===== config.mk =====
export PLATFORM = ihp-sg13g2
export DESIGN_NAME = pipeline_hazard_sched
export DESIGN_NICKNAME = d
export VERILOG_FILES = /design/src/rtl/pipeline_hazard_sched.sv
export SDC_FILE = /design/constraint.sdc
export NUM_CORES = 1
export LEC_CHECK = 0
export ABC_CLOCK_PERIOD_IN_PS = 1800
export BUFFER_PORTS_ARGS = -buffer_cell sg13g2_buf_1
export CORE_ASPECT_RATIO = 0.6
export CORE_UTILIZATION = 35
export DETAILED_ROUTE_END_ITERATION = 7
export PLACE_DENSITY = 0.56
export RECOVER_POWER = 50
export SYNTH_ARGS = -nofsm -noshare
export SYNTH_HDL_FRONTEND = slang
export SYNTH_SLANG_ARGS = --single-unit

===== constraint.sdc =====
create_clock -name clk -period 1.8 [get_ports clk]
set_input_delay 0.36 -clock clk [delete_from_list [all_inputs] [get_ports clk]]
set_output_delay 0.36 -clock clk [all_outputs]
set_load 0.02 [all_outputs]

===== src/rtl/pipeline_hazard_sched.sv =====
// Hazard scheduler: in-flight write scoreboard driving stall, bubble, flush and EX forwarding selects.
// Optional macro FWD_EN compiles in operand forwarding and relaxes the stall rule to load-use/WB-only.
module pipeline_hazard_sched #(
  parameter int REG_NUM_WIDTH = 5,
  parameter int CNT_WIDTH     = 16
) (
  input  logic                     clk,
  input  logic                     rst,
  input  logic                     idValid,
  input  logic [REG_NUM_WIDTH-1:0] idRS,
  input  logic [REG_NUM_WIDTH-1:0] idRT,
  input  logic                     idUsesRS,
  input  logic                     idUsesRT,
  input  logic                     idRegWrite,
  input  logic [REG_NUM_WIDTH-1:0] idWrNum,
  input  logic                     idMemRead,
  input  logic                     branchTaken,
  output logic                     pcHold,
  output logic                     ifidHold,
  output logic                     idexBubble,
  output logic                     flushIFID,
  output logic                     flushIDEX,
  output logic                     flushEXMEM,
  output logic [1:0]               fwdA,
  output logic [1:0]               fwdB,
  output logic [1:0]               schedState,
  output logic [CNT_WIDTH-1:0]     stallCount,
  output logic [CNT_WIDTH-1:0]     flushCount
);

  typedef enum logic [1:0] {
    ST_RUN   = 2'd0,
    ST_STALL = 2'd1,
    ST_FLUSH = 2'd2
  } sched_t;

  typedef struct packed {
    logic                     valid;
    logic [REG_NUM_WIDTH-1:0] reg_num;
    logic                     is_load;
  } sb_t;

  localparam int SB_EX  = 0;
  localparam int SB_MEM = 1;
  localparam int SB_WB  = 2;

  sb_t                  sb_reg  [3];
  sb_t                  sb_next [3];
  sched_t               state_reg, state_next;
  logic [1:0]           fwd_a_reg, fwd_a_next;
  logic [1:0]           fwd_b_reg, fwd_b_next;
  logic [CNT_WIDTH-1:0] stall_cnt_reg, flush_cnt_reg;
  logic [2:0]           match_rs, match_rt;
  logic                 hazard;

  generate
    for (genvar gi = 0; gi < 3; gi++) begin : g_match
      assign match_rs[gi] = sb_reg[gi].valid && idUsesRS && (idRS != '0) && (sb_reg[gi].reg_num == idRS);
      assign match_rt[gi] = sb_reg[gi].valid && idUsesRT && (idRT != '0) && (sb_reg[gi].reg_num == idRT);
    end
  endgenerate

`ifdef FWD_EN
  logic hz_rs, hz_rt;
  logic unused_load;

  // A WB-only producer still stalls: the register file write lands too late for this ID read.
  assign hz_rs = (match_rs[SB_EX] && sb_reg[SB_EX].is_load) ||
                 (match_rs[SB_WB] && !match_rs[SB_EX] && !match_rs[SB_MEM]);
  assign hz_rt = (match_rt[SB_EX] && sb_reg[SB_EX].is_load) ||
                 (match_rt[SB_WB] && !match_rt[SB_EX] && !match_rt[SB_MEM]);
  assign hazard      = idValid && (hz_rs || hz_rt);
  assign unused_load = ^{sb_reg[SB_MEM].is_load, sb_reg[SB_WB].is_load};

  function automatic logic [1:0] fwd_sel(input logic hit_ex, input logic hit_mem);
    if (hit_ex)  return 2'd1;
    if (hit_mem) return 2'd2;
    return 2'd0;
  endfunction
`else
  logic unused_load;

  assign hazard      = idValid && ((|match_rs) || (|match_rt));
  assign unused_load = ^{sb_reg[SB_EX].is_load, sb_reg[SB_MEM].is_load, sb_reg[SB_WB].is_load};
`endif

  always_comb begin
    state_next  = ST_RUN;
    pcHold      = 1'b0;
    ifidHold    = 1'b0;
    idexBubble  = 1'b0;
    flushIFID   = 1'b0;
    flushIDEX   = 1'b0;
    flushEXMEM  = 1'b0;
    fwd_a_next  = 2'd0;
    fwd_b_next  = 2'd0;
    sb_next[SB_WB]          = sb_reg[SB_MEM];
    sb_next[SB_MEM]         = sb_reg[SB_EX];
    sb_next[SB_EX].valid    = idValid && idRegWrite && (idWrNum != '0);
    sb_next[SB_EX].reg_num  = idWrNum;
    sb_next[SB_EX].is_load  = idMemRead;

    if (branchTaken) begin
      state_next      = ST_FLUSH;
      flushIFID       = 1'b1;
      flushIDEX       = 1'b1;
      flushEXMEM      = 1'b1;
      sb_next[SB_MEM] = '0;
      sb_next[SB_EX]  = '0;
    end else if (hazard) begin
      state_next     = ST_STALL;
      pcHold         = 1'b1;
      ifidHold       = 1'b1;
      idexBubble     = 1'b1;
      sb_next[SB_EX] = '0;
    end

`ifdef FWD_EN
    if (state_next == ST_RUN && idValid) begin
      fwd_a_next = fwd_sel(match_rs[SB_EX], match_rs[SB_MEM]);
      fwd_b_next = fwd_sel(match_rt[SB_EX], match_rt[SB_MEM]);
    end
`endif
  end

  always_ff @(posedge clk or negedge rst) begin
    if (!rst) begin
      for (int i = 0; i < 3; i++) sb_reg[i] <= '0;
      state_reg     <= ST_RUN;
      fwd_a_reg     <= 2'd0;
      fwd_b_reg     <= 2'd0;
      stall_cnt_reg <= '0;
      flush_cnt_reg <= '0;
    end else begin
      for (int i = 0; i < 3; i++) sb_reg[i] <= sb_next[i];
      state_reg <= state_next;
      fwd_a_reg <= fwd_a_next;
      fwd_b_reg <= fwd_b_next;
      if (state_next == ST_STALL && stall_cnt_reg != '1) stall_cnt_reg <= stall_cnt_reg + CNT_WIDTH'(1);
      if (state_next == ST_FLUSH && flush_cnt_reg != '1) flush_cnt_reg <= flush_cnt_reg + CNT_WIDTH'(1);
    end
  end

  assign fwdA       = fwd_a_reg;
  assign fwdB       = fwd_b_reg;
  assign schedState = state_reg;
  assign stallCount = stall_cnt_reg;
  assign flushCount = flush_cnt_reg;

endmodule


==> out/metrics.cfg, run 1 <==
[route]
drtAntennaViolNets=0
routed_wirelength_mm=8.42
vias=1879
dr.first_iter.drc_count=61
viasPerCell=5.54
drc=0
firstDrtPassIters=4
wl_per_cell_um=24.8

[run_status]
outcome=finished clean

[yosys]
synth_area_sq_um=4590
yosysMostFrequentCell=dfrbpq_1
synth_cells=249
yosys-top-cells-count=dfrbpq_1, xor2_1, inv_1
ys.flop_type=dfrbpq_1
yosysWarningCount=1
yosysUniqueCellTypes=29
yosysTopAreaCell=dfrbpq_1
synth_area_per_cell_sq_um=18.4
yosys-top-cells-area=dfrbpq_1, xor2_1, xnor2_1
synth.top_cell.area_share_pct=55.5
yosysSeqAreaShare_pct=55.5
ys_ff_latch=52

[power_and_ir_drop]
ir_drop_uv=6690
leakagePower_uw=0.479
p_per_area_nw_per_um2=477

[timing]
finalClockSkew_ps=4.09
fmax_ghz=0.567
setup_viol_count_final=0
slew_headroom_pct=90.9
hold_viol_final=0
finalCriticalPeriod_ps=1760
rsz0062_at_grt=true
worst_pin_slew_ps=229
worst_slack_ps=36.0
report.final.slew_viol_count=0
drv_fanout=0
fin_crit_sh_pct=98.0
worst_hold_slack_ps=235

[layout]
antenna_cells=0
drive_above_1_share_pct=8.85
nNetsFinal=360
area_delta_synth_final_pct=20.9
layout.cells.non_filler=339

[setup_path]
cpPeakStageDelay_ps=190
endpoint_kind=primary output
rrSetupSlack_ps=220
worstPathRequired_ps=1440
cpLargestDelayFamily=simple AND/OR/NAND/NOR gates
critPathArrivalTime_ps=1400
slowest_stage=o21ai_1
cp_cell_sequence=buf_1 > xor2_1 > nor4_2 > a22oi_1 > o21ai_1 > nor2_2 > nor2_2 > buf_8
path_common_cell=nor2_2
cp_max_fo=4
cp-start-kind=input port
path_class=in2out
cp_num_buf_inv=2

[floorplan]
initial_core_util_pct=35.8
dieHeight_um=124
n_tap_cell=0
dieArea_sq_um=22600
io_pins=67
die_w_um=183
core_area_sq_um=12800
num_rows=23

[cts]
clk_transition_reported_paths_ps=30
clockBufferDepth=2
cts_tree=done
cts.sinks=52
hold_buffers=0
worstSkewPairLatency_ps=180
cts_buffers=9
clock_tree.root_cell=buf_8
ctsHtreeMaxLevel=3

[placed_design]
dp_slack_ps=-104
globalplace.congestion=0.547
post-place-cells=323
io_buffers=61
hpwl_mm=6.82

[global_route]
antenna_found_initial=0
grt_busiest_layer=Metal3
grtUsagemetal2_pct=9.51
grt_pass1_wl_mm=13.1
grtUsagemetal3_pct=10.8
grt_pass1_vias=2112
grt_max_degree=9
overflow=0
metal4_usage_pct=0
track_usage_pct=5.15

[min_path]
min_path_type=reg2reg

[flow_run]
drv_cap=0

[power by group]
| part | switching, uW | internal (uW) | total, uW |
|---|---|---|---|
| Combinational | 157 | 112 | 269 |
| Clock | 276 | 374 | 650 |
| Sequential | 60.2 | 1670 | 1730 |
[cells by family (layout without fill, tap and decap cells)]
logic type	after synthesis	after routing	synth area share (%)
AO/OA/AOI/OAI	15	15	3.55
AND/OR/NAND/NOR	94	94	18.9
flip-flops	52	52	55.5
multiplexers	1	1	0.395
buffers and inverters	32	119	4.46
XOR/XNOR	54	54	17.1
other	1	4	0.158
[repair_timing]
item	4_1_cts	5_1_grt
gates resized for setup	6	19
cloned	0	0
pin swaps	1	10
endpoints found under the setup margin	3	3
setup buffers	1	2
[final cells by class]
type	instances	area, sq um
Fill cell	788	7260
Inverter	20	109
Multi-Input combinational cell	164	1890
Sequential cell	52	2550
Clock buffer	9	212
Timing Repair Buffer	86	735
Clock inverter	4	21.8
Tie cell	4	29.0
[through the flow]
stage | total power, uW | util, % | setup TNS (ps) | cell area, sq um
finish | 2650 | 43.3 | 0 | 5550
global route | 2750 | 43.3 | -93.4 | 5550
detailed placement | 2010 | 40.0 | -424 | 5130
CTS | 2660 | 42.2 | 0 | 5400
floorplan | 1890 | - | 0 | 4610
global placement | 2000 | 40.0 | -51.1 | 5130
[per-layer routing]
layer | wire length (um) | share of wire, % | vias to the layer above
Metal1 | - | - | 1034
Metal2 | 3540 | 42 | 841
Metal3 | 4850 | 58 | 4
Metal4 | 27 | 0.32 | 0
Metal5 | 0 | 0 | -
[worst reg2reg max path, stage delays in order, from the launching register on]
cell and delay (ps):
dfrbpq_1 210, xor2_1 120, nor4_2 160, nand3_1 110, a221oi_1 200, buf_1 120, buf_1 70, o21ai_1 90
buf_2 140, nor3_1 120, xor2_1 120
[final timing paths]
check,from,end,cells after the start
hold / removal,sb_next[5],sb_reg[5],0
setup reg to reg,sb_reg[16],stallCount[2],10
hold reg to reg,sb_next[5],sb_reg[5],0
max in group asynchronous,rst,stallCount[6],3
setup / recovery,idRS[0],pcHold,8
min in group asynchronous,rst,flushCount[13],1
[layout by cell type (no fill, tap or decap), types with 2 or more instances in the layout]
cell type and n:
a221oi_1 3, nand2b_1 2, tielo 4, nand3b_1 2
inv_1 24, a21oi_1 6, xor2_1 37, nand2_1 12
o21ai_1 2, nor3_1 13, a21o_1 2, dfrbpq_2 3
nand4_1 4, nor2_1 16, nor4_1 5, buf_1 77
nor2_2 2, a22oi_1 2, buf_8 13, or2_1 3
and2_1 4, nor4_2 4, buf_2 4, dfrbpq_1 49
nand3_1 11, nor3_2 3, and4_1 3, xnor2_1 17
nor2b_1 8
Note: power is estimated with default switching activity, not from simulation.
==> inputs of run 2 (changes only) <==
--- a/config.mk
+++ b/config.mk
@@ -10,6 +10,7 @@
 export CORE_ASPECT_RATIO = 0.6
 export CORE_UTILIZATION = 35
 export DETAILED_ROUTE_END_ITERATION = 7
+export MAX_ROUTING_LAYER = Metal4
 export PLACE_DENSITY = 0.56
 export RECOVER_POWER = 50
 export SYNTH_ARGS = -nofsm -noshare
==> out/metrics.cfg, run 2 (synthesis results as in run 1) <==
[run_status]
outcome=finished clean

[global_route]
overflow=0
grtUsagemetal3_pct=10.7
track_usage_pct=7.14
antenna_found_initial=0
grt_busiest_layer=Metal3
grt_max_degree=9
grt_pass1_vias=2121
grt_pass1_wl_mm=13.1
grtUsagemetal2_pct=9.65
metal4_usage_pct=0

[setup_path]
critPathArrivalTime_ps=1380
cp_max_fo=4
path_class=in2out
cp_cell_sequence=buf_2 > xor2_1 > nor4_2 > nand3_1 > a221oi_1 > nor2_2 > nor2_2 > buf_8
cp-start-kind=input port
path_common_cell=nor2_2
worstPathRequired_ps=1440
endpoint_kind=primary output
cpLargestDelayFamily=simple AND/OR/NAND/NOR gates
slowest_stage=a221oi_1
cpPeakStageDelay_ps=200
cp_num_buf_inv=2

[floorplan]
dieArea_sq_um=22600
dieHeight_um=124
io_pins=67
n_tap_cell=0
num_rows=23
die_w_um=183
core_area_sq_um=12800
initial_core_util_pct=35.8

[timing]
finalCriticalPeriod_ps=1740
drv_fanout=0
setup_viol_count_final=0
rsz0062_at_grt=true
fmax_ghz=0.575
worst_hold_slack_ps=235
hold_viol_final=0
tns_ps=0
fin_crit_sh_pct=96.6
worst_pin_slew_ps=237
finalClockSkew_ps=4.66
worst_slack_ps=61.1
report.final.slew_viol_count=0
slew_headroom_pct=90.6

[power_and_ir_drop]
p_comb_share_pct=10.2
p_per_area_nw_per_um2=477
p_int_uw=2150
clkPwrFrac_pct=24.5
seq_power_share_pct=65.3
leakagePower_uw=0.479
ir_drop_uv=6690
swShare_pct=18.6
power.switching_uw=491

[layout]
seq_area_sq_um=2550
final_cell_mix=buf_1, dfrbpq_1, xor2_1
area_delta_synth_final_pct=20.8
nNetsFinal=360
mostFrequentLayoutCell=buf_1
fin_util_pct=43.3
drive_above_1_share_pct=8.55
antenna_cells=0
nFillCells=787
multi_input_area_sq_um=1890
fin_area_sq_um=5550

[cts]
cts.sinks=52
clk_transition_reported_paths_ps=30
worstSkewPairLatency_ps=180
clockBufferDepth=2
cts_tree=done
cts_buffers=9
clock_tree.root_cell=buf_8
ctsHtreeMaxLevel=3

[placed_design]
io_buffers=61
dp_slack_ps=-104
dpl_cell_area_sq_um=5130
hpwl_mm=6.82
globalplace.congestion=0.683

[min_path]
min_path_type=reg2reg

[flow_run]
drv_cap=0

[route]
firstDrtPassIters=4
drtAntennaViolNets=0
viasPerCell=5.57
vias=1889
wl_per_cell_um=24.7
routed_wirelength_mm=8.38
dr.first_iter.drc_count=64
drc=0

run 2: cell count changes in the layout (fill, tap and decap cells not counted):
cell      before  now
dfrbpq_1      49   50
dfrbpq_2       3    2
run 2: power groups by stage:
stage	Sequential (uW)	Combinational, uW	Clock [uW]
after global routing	1740	298	711
final	1730	269	648
after CTS	1730	265	668
after detailed placement	1740	264	0
after global placement	1740	260	0
after floorplan	1770	114	0
run 2: area by class of cell:
cell class / count / area share, %
tie cells: 4 / 0.523
flip-flops and latches: 52 / 46.0
clock inverters: 4 / 0.392
clock buffers: 9 / 3.83
multi-input cells: 164 / 34.1
inverters: 20 / 1.96
repair buffers: 86 / 13.2
run 2: through the flow:
stage          cells  power [uW]
2_1_floorplan    252        1890
3_3_place_gp     323        2000
3_5_place_dp     323        2010
4_1_cts          337        2660
5_1_grt          339        2750
6_report         339        2650
run 2: worst paths after layout:
path,from,endpoint,slack (ps),depth (start not counted)
worst max-delay path,idRT[0],pcHold,60,8
worst min-delay path,sb_next[5],sb_reg[5],240,0
worst max register to register,sb_reg[19],stallCount[2],210,10
worst min register to register,sb_next[5],sb_reg[5],240,0
max in group asynchronous,rst,sb_reg[15],790,3
min in group asynchronous,rst,flushCount[13],480,1
run 2: what timing repair did:
action                     4_1_cts  5_1_grt
hold buffers                     0        0
pin swaps                        1        9
resized for setup                6       18
hold endpoints to repair         0        0
setup endpoints to repair        3        3
setup buffers                    1        2
run 2: worst reg2reg max path: cells and delay by family, from the launching register on:
| family | cells | stage delay (ps) |
|---|---|---|
| XOR/XNOR | 2 | 240 |
| flip-flops | 1 | 220 |
| buffers and inverters | 3 | 330 |
| AND/OR/NAND/NOR | 3 | 400 |
| AO/OA/AOI/OAI | 2 | 290 |
run 2: routing by layer:
metal / part of all wire [%] / up-vias / wire length, um
Metal3: 58 / 7 / 4840
Metal5: 0 / - / 0
Metal1: - / 1036 / -
Metal2: 42 / 846 / 3510
Metal4: 0.31 / 0 / 26
==> inputs of run 3 (changes only) <==
--- a/config.mk
+++ b/config.mk
@@ -7,7 +7,7 @@
 export LEC_CHECK = 0
 export ABC_CLOCK_PERIOD_IN_PS = 1800
 export BUFFER_PORTS_ARGS = -buffer_cell sg13g2_buf_1
-export CORE_ASPECT_RATIO = 0.6
+export CORE_ASPECT_RATIO = 0.5
 export CORE_UTILIZATION = 35
 export DETAILED_ROUTE_END_ITERATION = 7
 export MAX_ROUTING_LAYER = Metal4
==> out/metrics.cfg, run 3 (synthesis results as in run 1) <==
[placed_design]
io_buffers=61
globalplace.congestion=0.601
post-place-cells=330
hpwl_mm=6.87

[route]
firstDrtPassIters=4
drc=0
routed_wirelength_mm=8.66
wl_per_cell_um=24.9
vias=1920
drtAntennaViolNets=0
dr.first_iter.drc_count=75
viasPerCell=5.52

[global_route]
grt_max_degree=9
grt_pass1_vias=2052
overflow=0
grt_pass1_wl_mm=13.7
antenna_found_initial=0
track_usage_pct=7.22

[cts]
worstSkewPairLatency_ps=170
cts_tree=done
clock_tree.root_cell=buf_8
hold_buffers=0
clockBufferDepth=2
cts_buffers=9
clk_transition_reported_paths_ps=30
cts.sinks=52
ctsHtreeMaxLevel=3

[timing]
finalClockSkew_ps=1.69
slew_headroom_pct=90.7
worst_hold_slack_ps=234
setup_viol_count_final=0
drv_fanout=0
finalCriticalPeriod_ps=1750
report.final.slew_viol_count=0
rsz0062_at_grt=true
fmax_ghz=0.572
worst_pin_slew_ps=232
tns_ps=0
fin_crit_sh_pct=97.2
hold_viol_final=0

[floorplan]
num_rows=21
dieArea_sq_um=22800
core_area_sq_um=12800
io_pins=67
n_tap_cell=0
initial_core_util_pct=35.9
dieHeight_um=116
die_w_um=197

[setup_path]
worstPathRequired_ps=1440
cp_cell_sequence=buf_2 > xor2_1 > nor4_2 > a22oi_1 > o21ai_1 > nor2_1 > nor2_2 > buf_8
path_class=in2out
critPathArrivalTime_ps=1390
cp_max_fo=4
slowest_stage=nor4_2
cpPeakStageDelay_ps=200
endpoint_kind=primary output
cp-start-kind=input port

[layout]
mostFrequentLayoutCell=buf_1
seq_area_sq_um=2550
area_delta_synth_final_pct=24.8
antenna_cells=0
nNetsFinal=369
drive_above_1_share_pct=9.48
layout.cells.non_filler=348
nFillCells=751
multi_input_area_sq_um=1900
final_cell_mix=buf_1, dfrbpq_1, xor2_1

[power_and_ir_drop]
p_per_area_nw_per_um2=465
swShare_pct=18.7
seq_power_share_pct=64.8
power.switching_uw=498
p_comb_share_pct=10.7
leakagePower_uw=0.475
p_int_uw=2170
clkPwrFrac_pct=24.4
ir_drop_uv=5770
power_uw=2660

[run_status]
outcome=finished clean

[min_path]
min_path_type=reg2reg

[flow_run]
drv_cap=0

run 3: changes by cell type in the layout (fill, tap and decap cells not counted), sizes merged:
cell,before,now
buf,95,104
run 3: power groups by stage:
stage / registers, uW / logic [uW] / clock network, uW
floorplan: 1770 / 114 / 0
global placement: 1740 / 264 / 0
detailed placement: 1740 / 268 / 0
CTS: 1730 / 272 / 674
global route: 1740 / 316 / 721
finish: 1730 / 286 / 651
run 3: cell type report:
class	count	share of cell area, %
clock buffers	9	3.70
clock inverters	4	0.380
inverters	20	1.90
multi-input cells	164	33.2
flip-flops and latches	52	44.5
tie cells	4	0.507
repair buffers	95	15.9
run 3: final timing paths:
path | cells past startpoint | endpoint | startpoint | slack (ps)
setup / recovery | 8 | pcHold | idRS[2] | 50
hold / removal | 0 | sb_reg[6] | sb_next[6] | 230
setup reg to reg | 11 | stallCount[14] | sb_reg[17] | 100
hold reg to reg | 0 | sb_reg[6] | sb_next[6] | 230
max in group asynchronous | 3 | stallCount[13] | rst | 800
min in group asynchronous | 1 | sb_reg[1] | rst | 490
run 3: through the flow:
step | area, sq um | setup WS, ps | utilization [%]
3_3_place_gp | 5190 | -29.2 | 40.5
3_5_place_dp | 5190 | -55.9 | 40.5
5_1_grt | 5730 | -75.5 | 44.8
2_1_floorplan | 4610 | 72.0 | -
6_report | 5730 | 51.0 | 44.8
4_1_cts | 5480 | 0.845 | 42.8
run 3: what timing repair did:
item	CTS	global route
resized for setup	6	26
setup buffers	3	2
endpoints found under the setup margin	3	14
pin swaps	3	13
run 3: critical path, delay by kind of cell:
kind	cells	cell delay (ps)
buffers and inverters	2	200
AO/OA/AOI/OAI	2	280
AND/OR/NAND/NOR	3	450
XOR/XNOR	1	110
run 3: layer usage:
metal   wire [um]  vias up  track usage (%)
Metal1          -     1054                -
Metal2       5100      857             13.7
Metal3       3500        9             7.80
Metal4         59        0                0
Metal5          0        -                -
